$ cat src/rtl/expansion_shiftreg_target_pkg.sv
// Shared types and helpers for the expansion shift-register target.
// The frame classifier lives here so that any block reading a frame's
// bit count and overrun flag reaches the same verdict.
package expansion_shiftreg_target_pkg;

    // Outcome of a frame at the moment the next load strobe arrives.
    typedef enum logic [1:0] {
        FRAME_NONE = 2'd0,  // nothing was clocked in: silent
        FRAME_GOOD = 2'd1,  // exactly one word: publish it
        FRAME_BAD  = 2'd2   // short or overlong: discard and flag
    } frame_result_t;

    // Decide what a load strobe does with the frame collected so far.
    function automatic frame_result_t classify_frame(
        input int   bit_cnt,
        input int   width,
        input logic overrun
    );
        if ((bit_cnt == width) && !overrun) begin
            return FRAME_GOOD;
        end
        if ((bit_cnt != 0) || overrun) begin
            return FRAME_BAD;
        end
        return FRAME_NONE;
    endfunction

endpackage

$ cat src/rtl/expansion_shiftreg_target_if.sv
// Link and parallel-side signals of the expansion shift-register target.
// Link pin names match the pins of the master they face.
interface expansion_shiftreg_target_if #(
    parameter int WIDTH = 8
);
    logic             SHIFT_CLK;    // bit clock from the master
    logic             SHIFT_LOAD;   // frame strobe, active-low, idle high
    logic             SHIFT_DIN;    // serial data from the master
    logic             SHIFT_DOUT;   // serial data back to the master
    logic [WIDTH-1:0] data_in;      // word sent in the next frame
    logic [WIDTH-1:0] data_out;     // last good word received
    logic             frame_valid;  // data_out has just updated
    logic             frame_error;  // a frame was just discarded

    // The target side of the link.
    modport slave (
        input  SHIFT_CLK,
        input  SHIFT_LOAD,
        input  SHIFT_DIN,
        input  data_in,
        output SHIFT_DOUT,
        output data_out,
        output frame_valid,
        output frame_error
    );

    // The driving side: the remote master plus whoever owns data_in.
    modport master (
        output SHIFT_CLK,
        output SHIFT_LOAD,
        output SHIFT_DIN,
        output data_in,
        input  SHIFT_DOUT,
        input  data_out,
        input  frame_valid,
        input  frame_error
    );
endinterface

$ cat src/rtl/expansion_shiftreg_target_sync_edge.sv
// Two-flop synchroniser for one asynchronous link pin, followed by a
// history flop so that rising and falling edges of the synchronised level
// can be flagged for exactly one clk cycle. RESET_VAL is the pin's idle
// level, so leaving reset never manufactures an edge.
module shiftreg_sync_edge #(
    parameter logic RESET_VAL = 1'b0
) (
    input  logic clk,
    input  logic rst,
    input  logic i_pin,
    output logic o_level,
    output logic o_rise,
    output logic o_fall
);

    logic r_sync1;
    logic r_sync2;
    logic r_hist;

    // Move the pin into the clk domain and remember the previous level.
    // NOTE: every flop here is updated with <= so all three stages sample
    // their inputs from before the edge; with = the pin would ripple
    // straight through the chain in a single cycle.
    always_ff @(posedge clk or posedge rst) begin
        if (rst) begin
            r_sync1 <= RESET_VAL;
            r_sync2 <= RESET_VAL;
            r_hist  <= RESET_VAL;
        end else begin
            r_sync1 <= i_pin;
            r_sync2 <= r_sync1;
            r_hist  <= r_sync2;
        end
    end

    assign o_level = r_sync2;
    assign o_rise  =  r_sync2 & ~r_hist;
    assign o_fall  = ~r_sync2 &  r_hist;

endmodule

$ cat src/rtl/expansion_shiftreg_target.sv
// Slave end of the expansion shift-register link. Stands in for a
// 74HC595/74HC165 pair: bits arrive MSB-first on SHIFT_DIN and are sampled
// on SHIFT_CLK falls; SHIFT_DOUT changes on the same falls so that the
// master can sample it on its next rise. A falling SHIFT_LOAD closes the
// current frame (publish, discard or ignore it) and loads data_in for the
// next one. All link pins are oversampled by clk.
module expansion_shiftreg_target
    import expansion_shiftreg_target_pkg::*;
#(
    parameter int WIDTH = 8
) (
    input  logic                         clk,
    input  logic                         rst,
    expansion_shiftreg_target_if.slave   io_link
);

    // Wide enough to hold WIDTH itself, where the counter saturates.
    localparam int               CNT_W    = $clog2(WIDTH + 1);
    localparam logic [CNT_W-1:0] CNT_FULL = CNT_W'(WIDTH);

    // Synchronised link pins and their edge strobes.
    logic w_clk_level;
    logic w_clk_rise;
    logic w_clk_fall;
    logic w_load_level;
    logic w_load_rise;
    logic w_load_fall;
    logic w_din_level;
    logic w_din_rise_unused;
    logic w_din_fall_unused;

    // Decoded events and the verdict on the frame collected so far.
    logic          w_clk_qrise;
    logic          w_bit_event;
    frame_result_t w_result;

    // Frame state.
    logic [WIDTH-1:0] r_rx_shift;
    logic [WIDTH-1:0] r_tx_shift;
    logic [CNT_W-1:0] r_bit_cnt;
    logic             r_armed;
    logic             r_overrun;

    // Registered outputs.
    logic             r_dout;
    logic [WIDTH-1:0] r_data_out;
    logic             r_frame_valid;
    logic             r_frame_error;

    // SHIFT_CLK idles low.
    shiftreg_sync_edge #(.RESET_VAL(1'b0)) u_sync_clk (
        .clk     (clk),
        .rst     (rst),
        .i_pin   (io_link.SHIFT_CLK),
        .o_level (w_clk_level),
        .o_rise  (w_clk_rise),
        .o_fall  (w_clk_fall)
    );

    // SHIFT_LOAD idles high; resetting it low would fake a load on release.
    shiftreg_sync_edge #(.RESET_VAL(1'b1)) u_sync_load (
        .clk     (clk),
        .rst     (rst),
        .i_pin   (io_link.SHIFT_LOAD),
        .o_level (w_load_level),
        .o_rise  (w_load_rise),
        .o_fall  (w_load_fall)
    );

    // Only the level of the data pin matters; it is sampled on clock falls.
    shiftreg_sync_edge #(.RESET_VAL(1'b0)) u_sync_din (
        .clk     (clk),
        .rst     (rst),
        .i_pin   (io_link.SHIFT_DIN),
        .o_level (w_din_level),
        .o_rise  (w_din_rise_unused),
        .o_fall  (w_din_fall_unused)
    );

    // A rise only counts when LOAD has been high for this cycle and the
    // previous one (high now and not rising now). This rejects the rise the
    // master produces while releasing LOAD, which carries no data bit.
    assign w_clk_qrise = w_clk_rise & w_load_level & ~w_load_rise;

    // A fall is a data bit only after a qualified rise has armed us.
    assign w_bit_event = w_clk_fall & r_armed;

    assign w_result = classify_frame(int'(r_bit_cnt), WIDTH, r_overrun);

    // Frame control: load closes and reloads a frame, qualified rises arm,
    // armed falls shift one bit. Load takes priority over any clock edge
    // seen in the same cycle.
    always_ff @(posedge clk or posedge rst) begin
        if (rst) begin
            r_rx_shift    <= '0;
            r_tx_shift    <= '0;
            r_bit_cnt     <= '0;
            r_armed       <= 1'b0;
            r_overrun     <= 1'b0;
            r_dout        <= 1'b0;
            r_data_out    <= '0;
            r_frame_valid <= 1'b0;
            r_frame_error <= 1'b0;
        end else begin
            r_frame_valid <= 1'b0;
            r_frame_error <= 1'b0;

            if (w_load_fall) begin
                case (w_result)
                    FRAME_GOOD: begin
                        r_data_out    <= r_rx_shift;
                        r_frame_valid <= 1'b1;
                    end
                    FRAME_BAD: begin
                        r_frame_error <= 1'b1;
                    end
                    default: begin
                    end
                endcase
                r_tx_shift <= io_link.data_in;
                r_dout     <= io_link.data_in[WIDTH-1];
                r_bit_cnt  <= '0;
                r_overrun  <= 1'b0;
                r_armed    <= 1'b0;
            end else if (w_clk_qrise) begin
                r_armed <= 1'b1;
            end else if (w_bit_event) begin
                r_armed <= 1'b0;
                if (r_bit_cnt < CNT_FULL) begin
                    r_rx_shift <= {r_rx_shift[WIDTH-2:0], w_din_level};
                    r_tx_shift <= r_tx_shift << 1;
                    r_dout     <= r_tx_shift[WIDTH-2];
                    r_bit_cnt  <= r_bit_cnt + CNT_W'(1);
                end else begin
                    // Extra bits beyond WIDTH poison the frame but leave
                    // the shift registers and SHIFT_DOUT where they are.
                    r_overrun <= 1'b1;
                end
            end
        end
    end

    // The clock level itself is only needed for edge detection.
    logic w_clk_level_unused;
    assign w_clk_level_unused = w_clk_level;

    assign io_link.SHIFT_DOUT  = r_dout;
    assign io_link.data_out    = r_data_out;
    assign io_link.frame_valid = r_frame_valid;
    assign io_link.frame_error = r_frame_error;

endmodule

$ cat src/flat_wrapper.sv
// flat-port wrapper written by rule: the top's interface ports become plain ports
module expansion_shiftreg_target_flat import expansion_shiftreg_target_pkg::*;
#(
    parameter int WIDTH = 8
)
  (clk, rst, io_link_SHIFT_CLK, io_link_SHIFT_LOAD, io_link_SHIFT_DIN, io_link_data_in, io_link_SHIFT_DOUT, io_link_data_out, io_link_frame_valid, io_link_frame_error);
  expansion_shiftreg_target_if #(.WIDTH(WIDTH)) io_link_i ();
  input  logic clk;
  input  logic rst;
  input wire logic [$bits(io_link_i.SHIFT_CLK)-1:0] io_link_SHIFT_CLK;
  input wire logic [$bits(io_link_i.SHIFT_LOAD)-1:0] io_link_SHIFT_LOAD;
  input wire logic [$bits(io_link_i.SHIFT_DIN)-1:0] io_link_SHIFT_DIN;
  input wire logic [$bits(io_link_i.data_in)-1:0] io_link_data_in;
  output wire logic [$bits(io_link_i.SHIFT_DOUT)-1:0] io_link_SHIFT_DOUT;
  output wire logic [$bits(io_link_i.data_out)-1:0] io_link_data_out;
  output wire logic [$bits(io_link_i.frame_valid)-1:0] io_link_frame_valid;
  output wire logic [$bits(io_link_i.frame_error)-1:0] io_link_frame_error;
  assign io_link_i.SHIFT_CLK = io_link_SHIFT_CLK;
  assign io_link_i.SHIFT_LOAD = io_link_SHIFT_LOAD;
  assign io_link_i.SHIFT_DIN = io_link_SHIFT_DIN;
  assign io_link_i.data_in = io_link_data_in;
  assign io_link_SHIFT_DOUT = io_link_i.SHIFT_DOUT;
  assign io_link_data_out = io_link_i.data_out;
  assign io_link_frame_valid = io_link_i.frame_valid;
  assign io_link_frame_error = io_link_i.frame_error;
  expansion_shiftreg_target #(.WIDTH(WIDTH)) u_core (.clk(clk), .rst(rst), .io_link(io_link_i));
endmodule
$ cat config.mk
export PLATFORM = ihp-sg13g2
export DESIGN_NAME = expansion_shiftreg_target_flat
export DESIGN_NICKNAME = d
export VERILOG_FILES = /design/src/rtl/expansion_shiftreg_target_pkg.sv /design/src/rtl/expansion_shiftreg_target_if.sv /design/src/rtl/expansion_shiftreg_target_sync_edge.sv /design/src/rtl/expansion_shiftreg_target.sv /design/src/flat_wrapper.sv
export SDC_FILE = /design/constraint.sdc
export NUM_CORES = 1
export LEC_CHECK = 0
export ABC_CLOCK_PERIOD_IN_PS = 1200
export BUFFER_PORTS_ARGS = -buffer_cell sg13g2_buf_2
export CORE_ASPECT_RATIO = 0.9
export CORE_MARGIN = 24
export CORE_UTILIZATION = 55
export CTS_BUF_LIST = sg13g2_buf_4
export CTS_CLUSTER_SIZE = 5
export DETAILED_ROUTE_END_ITERATION = 6
export PLACE_DENSITY = 0.77
export SLEW_MARGIN = 20
export SYNTH_ARGS = -nofsm -noshare
export SYNTH_HDL_FRONTEND = slang
export SYNTH_HIERARCHICAL = 1
export SYNTH_SLANG_ARGS = --single-unit
$ cat constraint.sdc
create_clock -name clk -period 1.2 [get_ports clk]
set_input_delay 0.12 -clock clk [delete_from_list [all_inputs] [get_ports clk]]
set_output_delay 0.12 -clock clk [all_outputs]
set_load 0.02 [all_outputs]
==> results of run 1 <==
[worst paths after layout]
path | to | slack [ns] | startpoint
min in group asynchronous | u_core/u_sync_din/o_level$_DFF_PP0_ | 0.14 | rst
min reg2reg | u_core/u_sync_clk/o_level$_DFF_PP0_ | 0.19 | u_core/u_sync_clk/r_sync1$_DFF_PP0_
max in group asynchronous | u_core/io_link.SHIFT_DOUT$_DFFE_PP0P_ | 0.69 | rst
min | u_core/r_tx_shift[0]$_DFFE_PP0P_ | 0.06 | io_link_data_in[0]
max | u_core/r_rx_shift[3]$_DFFE_PP0P_ | 0.08 | u_core/u_sync_load/r_hist$_DFF_PP1_
max reg2reg | u_core/r_rx_shift[3]$_DFFE_PP0P_ | 0.08 | u_core/u_sync_load/r_hist$_DFF_PP1_
[tightest hold or removal path: stages]
cell            delay, ns
sg13g2_buf_2         0.06
sg13g2_nand2_1       0.03
sg13g2_o21ai_1       0.04
[per-stage QoR]
step            TNS, ns  util [%]
2_1_floorplan         0         -
3_3_place_gp          0      64.4
3_5_place_dp          0      64.4
4_1_cts               0      68.1
5_1_grt        -0.00246      68.3
6_report              0      68.3
[state kept, by name, summed over array words and instances, names as in the netlist, 4 cells and up]
name,count
u_core/r_tx_shift,7
u_core/io_link.data_out,8
u_core/r_bit_cnt,4
u_core/r_rx_shift,8
[metal layers]
layer,vias to the layer above,track usage (%)
Metal1,504,-
Metal2,405,10.0
Metal3,10,6.72
Metal4,0,0
Metal5,-,0
[where the power goes]
part	switching [mW]	total [mW]	internal [mW]
Sequential	0.0338	1.94	1.91
Clock	0.265	0.539	0.274
Combinational	0.0607	0.158	0.0968
Total	0.360	2.64	2.28
[final cells by class]
type	count	area share, %
multi-input combinational	60	25.4
timing repair buffer	38	10.9
clock buffer	9	3.90
sequential	40	58.5
inverter	8	1.30
[what timing repair did]
action	in CTS	in global routing
setup buffers	0	1
hold endpoints to repair	3	0
hold buffers	3	0
endpoints found under the setup margin	0	11
==> results.txt, run 1 <==
* Run status: completed
- Setup violations remaining at the end of the flow were counted as 0.
- The clock net in this run drives a total of 40 sinks.
- Reg clk slew, reported paths: 0.04 ns
- The H-tree generated during clock tree synthesis spans 3 levels.
- In the finished design, the share of the clock period the worst path needs comes to 92.9%.
* Layout fillers: 220
* Worst Setup Slack post-DPL: 0.0588 ns
- The worst hold path was traced through 3 stages.
* Die height: 117 um
* Maximum operating frequency: 897 MHz
- Syn Std Cell Area: 2890 um^2
* Crit path largest cell delay: 0.20 ns
- Actual slew at the worst max-slew pin: 0.228 ns
* Via count of the first global-routing pass: 1022
- At the worst endpoint, the required time is 1.30 ns.
- Wire per inst: 25.1 um
- Wire length on Metal2: 2050 um
- The flow inserted 0 tap cells.
- In the routed layout, each cell is associated on average with a via count of 5.93.
- Cell type of the slowest stage on the worst timing path: sg13g2_nand3_1
* Clock latency on the worst-skew pair: 0.22 ns
- Mapped Avg Cell Area: 25.8 um^2
- Once the floorplan was initialized, standard cells occupied 58.9% of the core.
* Metal4 WL post-DR: 42 um
- Total Metal3 wirelength after detailed routing: 1800 um
- Non-filler instance count after layout: 155
* Worst setup EP type: flop
* Number of nets in the synthesized netlist: 125
* Global placement routability congestion: 0.517
- Yosys warns: 7
- Drt pass-1 iters: 4
- The worst path meets setup with 0.0848 ns of slack.
- Detailed placement finished with a half-perimeter wire length of 2920 um.
- Across the run, the number of max-cap violations was 0.
- Leaving out fill and tap cells, the most frequent cells in the layout are sg13g2_dfrbpq_1 (40), sg13g2_mux2_1 (29), sg13g2_buf_2 (25), sg13g2_buf_4 (9), sg13g2_buf_1 (9).
- Measured against its own limit, the worst slew margin works out to 90.9%.
- For the worst setup path, the data arrival time is 1.22 ns.
- After layout, the design draws a total of 2.64 mW.
- Wire length of the first global-routing pass: 6400 um
* Total cell area at the placement stage: 3160 um^2
* Post-route cell area: 3350 um^2
- Number of vias in the routed layout: 919
* Power per cell area: 787 nW/um^2
- Including well taps, the total number of placed cells is 142.
* Maximum vdd ir drop: 4390 uV
- The first routing iteration left 94 violations.
* Number of ports placed on the die boundary: 24
- The number of max-fanout violations in the final report came to 0.
* Count of cells along the worst register-to-register path: 6
- Root Buffer Master: sg13g2_buf_4
* Num rows: 17
- Compared with the post-synthesis result, the final layout area differs by 15.8%.
- The worst setup path is launched from a flop.
- The detail route stage leaves a number of antenna-violating nets equal to 0.
* Port Buf Inserts: 23
- Critical path class: reg2reg
- Overall routing resource usage: 4.09%
- Path type of the worst min-delay path: in2reg
- Register Area: 1960 um^2
- Number of buffers added by the clock tree synthesis step: 9
- In this run the top signal layer used is Metal4.
* Final hold violation count: 0
* Final Critical Period: 1.12 ns
* Static power due to leakage: 120 nW
- The library cell used most frequently in the layout, excluding fill and tap cells, is sg13g2_dfrbpq_1.
* Worst clock skew: 0.00432 ns
- Maximum count of clock buffers along a single path: 2
- The critical path crosses 6 cells after its start point.
* Diode insertion count for antenna repair: 0
- Post-cts resize count: 0
- Antenna violations before repair: 0
* Residual DRC: 0
- Entering global routing, the biggest net connects 9 pins.
* Critical path's top delay family: simple AND/OR/NAND/NOR gates
- The number of pins exceeding their max-slew limit in the final report is 0.
- Die area: 14500 um^2
* Die X: 124 um
* Mapped Cells: 112
- The total area inside the core boundary comes to 4900 um^2.
- Multi-input gate area in the final layout: 849 um^2
* Fraction of final layout cells sized beyond drive strength 1: 26.5%
* Layout net count: 170
* CTS tree: built
- Tightest hold margin: 0.0618 ns
* Critical path buffers and inverters: 1
- The signal on the critical path passes through nor2b_2 > nand3b_1 > nand3_1 > nor2_2 > buf_2 > mux2_1.
* Remaining Overflow, GRT: 0
* Total wirelength of the detailed-routed design: 3890 um
* Maximum net fanout on the critical path: 8
No activity file was read; power rests on OpenSTA's default activity.
==> inputs of run 2 (changes only) <==
--- a/config.mk
+++ b/config.mk
@@ -8,12 +8,14 @@
 export ABC_CLOCK_PERIOD_IN_PS = 1200
 export BUFFER_PORTS_ARGS = -buffer_cell sg13g2_buf_2
 export CORE_ASPECT_RATIO = 0.9
-export CORE_MARGIN = 24
+export CORE_MARGIN = 20
 export CORE_UTILIZATION = 55
 export CTS_BUF_LIST = sg13g2_buf_4
 export CTS_CLUSTER_SIZE = 5
 export DETAILED_ROUTE_END_ITERATION = 6
+export HOLD_SLACK_MARGIN = 0.1
 export PLACE_DENSITY = 0.77
+export RECOVER_POWER = 25
 export SLEW_MARGIN = 20
 export SYNTH_ARGS = -nofsm -noshare
 export SYNTH_HDL_FRONTEND = slang
==> run 2 against run 1 <==
Clock skew increased by 0.00097 ns. Routed wire length increased by 7.0%. Combinational power increased by 10%. Largest cell class unchanged. Setup slack improved by 0.041 ns. Via count increased by 5.8%. Total power increased by 1.1%. Sequential share of layout area decreased by 2.1 points.
==> results.txt, run 2 (same netlist as run 1, synthesis figures left out) <==
- Run status: completed
* Initial core utilization: 59.3%
- The first global-routing pass estimated 6820 um of wire.
- The flow inserted 0 tap cells.
- Maximum net fanout on the critical path: 8
* Die height: 109 um
* Via density per instance: 5.96
* Count of cells along the worst register-to-register path: 6
* Power per cell area: 768 nW/um^2
- Number of vias in the routed layout: 972
- Setup TNS Final: 0 ns
- In this run the tool buffered the top-level ports with 23 buffer cells.
- The final-report hold violation count came to 0.
- Die X: 116 um
- Number of clock sinks: 40
* Fraction of final layout cells sized beyond drive strength 1: 25.2%
- Post-CTS repair timing setup buffer count: 0
- Number of ports placed on the die boundary: 24
- For the worst setup path, the data required time is 1.31 ns.
* Crit path DAT: 1.18 ns
- Global placement routability congestion: 0.511
- Antenna violations before repair: 0
* Maximum number of pins on one net before global-route repair: 9
* Maximum operating frequency: 931 MHz
- Hpwl dp: 2890 um
* Wire per inst: 25.5 um
* Layout net count: 178
- Static power due to leakage: 115 nW
* Die area: 12700 um^2
- The tool flagged a number of max-cap violations equal to 0.
* Post-route cell area: 3470 um^2
- CTS tree: built
- 0 antenna diodes ended up in the layout.
* Pins over their fanout limit: 0
* Number of buffers added by the clock tree synthesis step: 9
* Tcrit/Tclk final: 89.5%
* Total cell area at the placement stage: 3160 um^2
- Drt pass-1 iters: 4
- Actual slew at the worst max-slew pin: 0.223 ns
- Reg2Reg Launch Point: u_core/u_sync_clk/o_level$_DFF_PP0_
* Critical path class: reg2reg
- Setup repair after global routing left no endpoint under its margin.
- In the layout the commonest cells are sg13g2_dfrbpq_1 (40), sg13g2_mux2_1 (29), sg13g2_buf_2 (25), sg13g2_dlygate4sd3_1 (11), sg13g2_buf_4 (10).
* Remaining Overflow, GRT: 0
* Worst setup EP type: flop
- Via count of the first global-routing pass: 1060
- The clock arrives with 0.00528 ns of skew.
- Startpoint type of the worst setup path: flop
- Root Buffer Master: sg13g2_buf_4
- In this run the number of H-tree levels came out at 3.
* Final Max Slew Viols: 0
- The path class of the tightest hold or removal check is in2async.
* Remaining number of nets flagged by the antenna check after routing: 0
* Reg clk slew, reported paths: 0.04 ns
* Violation count after the first detailed-routing iteration: 62
* Num rows: 17
* P&R area growth vs syn: 20.0%
* Most common library cell in the layout ignoring fill and taps: sg13g2_dfrbpq_1
* Setup slack of the most critical reg-to-reg path: 0.13 ns
- VDD sags by at most 3360 uV.
- Counting along the longest clock path gives a buffer depth of 2.
- Post-cts resize count: 0
- Clock latency on the worst-skew pair: 0.23 ns
* Final setup violation count: 0
* Core area: 4870 um^2
* Total wirelength of the detailed-routed design: 4160 um
* Final Critical Period: 1.07 ns
- Capturing point of the worst reg2reg path: u_core/io_link.SHIFT_DOUT$_DFFE_PP0P_
- Residual DRC: 0
- In this run the tightest slew margin relative to its limit is 91.1%.
- Overall routing resource usage: 5.11%
## run 2: layer usage
layer   vias up  wire [um]  track usage [%]  share of wire, %
Metal1      517          -                -                 -
Metal3       15       1780             8.05                43
Metal4        0         57                0               1.4
Metal5        -          0                0                 0
Metal2      440       2320             13.0                56
## run 2: what timing repair did
| item | 4_1_cts | 5_1_grt |
|---|---|---|
| endpoints found under the hold margin | 11 | 0 |
| hold buffers | 11 | 0 |
| endpoints found under the setup margin | 0 | 0 |
## run 2: critical path, cell delays in order, from the launching register on
cell	delay [ns]
sg13g2_dfrbpq_1	0.19
sg13g2_nor2b_1	0.10
sg13g2_nand3b_1	0.10
sg13g2_nand3_1	0.09
sg13g2_buf_2	0.15
sg13g2_mux2_1	0.19
sg13g2_mux2_1	0.12
## run 2: cell type report
type	instances	area [um^2]
Fill cell	200	1400
Timing Repair Buffer	46	486
Multi-Input combinational cell	60	849
Sequential cell	40	1960
Clock buffer	9	131
Inverter	8	43.5
## run 2: through the flow
step           power [mW]  cells  worst slack (ns)  utilization (%)  hold slack, ns
3_5_place_dp         2.11    143             0.135             64.9           0.184
3_3_place_gp         2.10    143             0.155             64.9           0.186
2_1_floorplan        2.06    112             0.160                -           0.152
4_1_cts              2.68    163             0.121             71.2           0.127
5_1_grt              2.75    163            0.0481             71.2           0.140
6_report             2.66    163             0.126             71.2           0.153
## run 2: worst max path at each step
| stage | startpoint | end | slack, ns | cells past startpoint |
|---|---|---|---|---|
| after floorplan | u_core/u_sync_clk/o_level$_DFF_PP0_ | u_core/io_link.SHIFT_DOUT$_DFFE_PP0P_ | 0.16 | 6 |
| after global placement | u_core/u_sync_clk/o_level$_DFF_PP0_ | u_core/r_tx_shift[5]$_DFFE_PP0P_ | 0.16 | 6 |
| after detailed placement | u_core/u_sync_clk/o_level$_DFF_PP0_ | u_core/r_tx_shift[5]$_DFFE_PP0P_ | 0.13 | 6 |
| after CTS | u_core/u_sync_clk/o_level$_DFF_PP0_ | u_core/r_tx_shift[5]$_DFFE_PP0P_ | 0.12 | 6 |
| after global routing | u_core/r_bit_cnt[0]$_DFFE_PP0P_ | u_core/io_link.data_out[5]$_DFFE_PP0P_ | 0.05 | 4 |
| final | u_core/u_sync_clk/o_level$_DFF_PP0_ | u_core/io_link.SHIFT_DOUT$_DFFE_PP0P_ | 0.13 | 6 |
## run 2: where the power goes
part | internal, mW | switching (mW) | total [mW]
logic | 0.110 | 0.0642 | 0.174
clock network | 0.274 | 0.276 | 0.551
registers | 1.90 | 0.0358 | 1.94
total | 2.29 | 0.376 | 2.66
==> inputs of run 3 (changes only) <==
--- a/config.mk
+++ b/config.mk
@@ -16,6 +16,7 @@
 export HOLD_SLACK_MARGIN = 0.1
 export PLACE_DENSITY = 0.77
 export RECOVER_POWER = 25
+export REMOVE_ABC_BUFFERS = 1
 export SLEW_MARGIN = 20
 export SYNTH_ARGS = -nofsm -noshare
 export SYNTH_HDL_FRONTEND = slang
==> run 3 against run 2 <==
Critical path depth rose by 1. Global-route usage fell by 0.14 points. Highest routed layer unchanged. Routed wire length fell by 3.1%. Clock-buffer cell count did not move. Worst hold slack got worse by 0.0044 ns. Final area rose by 1.2%. Sequential cell count did not move. Via count fell by 2.0%. Fmax fell by 5.7%. Critical path type unchanged. Total power fell by 0.29%. First-iteration DRC count fell by 11%. Setup slack got worse by 0.065 ns.
==> results.txt, run 3 (same netlist as run 1, synthesis figures left out) <==
* Remaining max-slew budget at the tightest pin: 90.9%
* Port Buf Inserts: 23
- STA classifies the critical path endpoint as a flop.
- Required time at the endpoint of the critical path: 1.31 ns
* Maximum net fanout on the critical path: 8
- For this design the ratio of total power to cell area is 757 nW/um^2.
- The signal on the critical path passes through nor2b_1 > nand3b_1 > nand3_1 > buf_2 > buf_8 > mux2_2 > mux2_1.
- By startpoint and endpoint, the worst setup path is classified as reg2reg.
- Detailed routing placed a total of 1720 um of wire on Metal3.
- The later pin in the worst-skew pair is clocked with a latency of 0.22 ns.
- The kind of cell with the highest combined delay along the critical path is simple AND/OR/NAND/NOR gates.
- Violation count after the first detailed-routing iteration: 55
- Setup violations remaining at the end of the flow were counted as 0.
- Metal4 WL post-DR: 20 um
* Tightest hold margin: 0.148 ns
* Maximum number of pins on one net before global-route repair: 9
- Unrepaired setup endpoints after global routing: no
- 24 I/O pins were placed.
- Global routing used 0% of the available Metal4 tracks.
* Metal2 GRT Util: 13.0%
- Root Buffer Master: sg13g2_buf_4
- Core area: 4870 um^2
* Remaining Overflow, GRT: 0
- Non-filler instance count after layout: 166
- In this run the worst hold path is classified as in2async.
* Initial core utilization: 59.3%
* GR peak layer: Metal2
- Pins over their fanout limit: 0
- Tcrit/Tclk final: 95.0%
- Actual slew at the worst max-slew pin: 0.228 ns
- After clock tree synthesis, the clock-pin slew on the worst setup and hold paths is 0.04 ns.
- In this run the horizontal extent of the chip is 116 um.
- In this run, placement finished with an instance count of 142.
- Die height: 109 um
* Worst clock skew: 0.00356 ns
* Total cell area at the placement stage: 3160 um^2
- Startpoint type of the worst setup path: flop
- The flow ran to the end, and the final reports show no timing, DRC or antenna violations.
* Die area: 12700 um^2
- Wires add up to 4030 um.
- Final Max Slew Viols: 0
- Fraction of Metal3 tracks used by global routing: 7.55%
* Via count of the first global-routing pass: 1064
* H-tree Lvls: 3
* Drt pass-1 iters: 4
* Fraction of final layout cells sized beyond drive strength 1: 24.7%
- For this run, the total global-route usage over all layers was measured as 4.97%.
- Number of buffers added by the clock tree synthesis step: 9
- The tree built by TritonCTS fans out to 40 sinks.
- Final hold violation count: 0
- The worst-case IR drop observed on VDD is 5750 uV.
* Crit path largest cell delay: 0.20 ns
- The number of antenna violations at the first check in global routing was 0.
* Layout net count: 181
- Cell type of the slowest stage on the worst timing path: sg13g2_dfrbpq_1
* Maximum operating frequency: 877 MHz
* Residual DRC: 0
- The first global-routing pass estimated 6740 um of wire.
- Post-route cell area: 3510 um^2
- Data on the critical path arrives at its endpoint at 1.25 ns.
- The top cell types in the final layout, fill and taps aside, are sg13g2_dfrbpq_1 (40), sg13g2_mux2_1 (29), sg13g2_buf_2 (24), sg13g2_buf_1 (13), sg13g2_dlygate4sd3_1 (11).
- The library cell used most frequently in the layout, excluding fill and tap cells, is sg13g2_dfrbpq_1.
* CTS tree: built
- For this block, wires on Metal2 add up to 2290 um.
- The floorplan has 17 rows.
- Well tap count: 0
- Wire per inst: 24.3 um
- Total of max-cap violations: 0
- From synthesis to final layout, the design area changed by 21.4%.
- Via density per instance: 5.74
- Static power due to leakage: 114 nW
- Global placement routability congestion: 0.527
- 0 antenna diodes ended up in the layout.
- The final route contains 953 vias.
- Measured on the finished design, the core utilization comes to 72.0%.
- Maximum count of clock buffers along a single path: 2
* Final Critical Period: 1.14 ns
- The detail route stage leaves a number of antenna-violating nets equal to 0.
- Hpwl dp: 3030 um
- Setup TNS Final: 0 ns
- Critical path buffers and inverters: 2
## run 3: cell count changes in the layout (fill, tap and decap cells not counted), sizes merged
cell / before / now
buf: 44 / 47
## run 3: worst reg2reg max path, stage by stage (launching register included)
cell and delay [ns]:
sg13g2_dfrbpq_1 0.20, sg13g2_nor2b_1 0.11, sg13g2_nand3b_1 0.15, sg13g2_nand3_1 0.09, sg13g2_buf_2 0.10, sg13g2_buf_8 0.09
sg13g2_mux2_2 0.18, sg13g2_mux2_1 0.12
## run 3: where the power goes
group / switching (mW) / internal (mW)
logic: 0.0625 / 0.112
clock network: 0.268 / 0.274
registers: 0.0354 / 1.90
## run 3: per-layer routing
layer	part of all wire [%]	vias up
Metal3	43	9
Metal5	0	-
Metal1	-	521
Metal2	57	423
Metal4	0.50	0
## run 3: what timing repair did
item	in CTS	in global routing
hold buffers	11	0
setup buffers	0	4
gates resized for setup	0	1
endpoints found under the hold margin	11	0
endpoints found under the setup margin	0	17
## run 3: area by class of cell
type                            instances  area (um^2)
Multi-Input combinational cell         60          860
Timing Repair Buffer                   49          515
Sequential cell                        40         1960
Clock buffer                            9          131
Fill cell                             189         1360
Inverter                                8         43.5
## run 3: path summary, 6_finish.rpt
check	to	start	slack [ns]	cells after the start
min in group clk	u_core/u_sync_din/o_level$_DFF_PP0_	u_core/u_sync_din/r_sync1$_DFF_PP0_	0.20	0
worst max register to register	u_core/r_tx_shift[5]$_DFFE_PP0P_	u_core/u_sync_clk/o_level$_DFF_PP0_	0.06	7
worst min-delay path	u_core/u_sync_din/o_level$_DFF_PP0_	rst	0.15	2
worst max-delay path	u_core/r_tx_shift[5]$_DFFE_PP0P_	u_core/u_sync_clk/o_level$_DFF_PP0_	0.06	7
worst min register to register	u_core/u_sync_din/o_level$_DFF_PP0_	u_core/u_sync_din/r_sync1$_DFF_PP0_	0.20	0
max in group asynchronous	u_core/r_tx_shift[3]$_DFFE_PP0P_	rst	0.64	3
## run 3: metrics by stage
stage | power [mW] | setup WS [ns]
finish | 2.66 | 0.0604
CTS | 2.67 | 0.0249
detailed placement | 2.11 | 0.0271
global route | 2.74 | 0.00697
floorplan | 2.06 | -0.191
global placement | 2.10 | 0.115
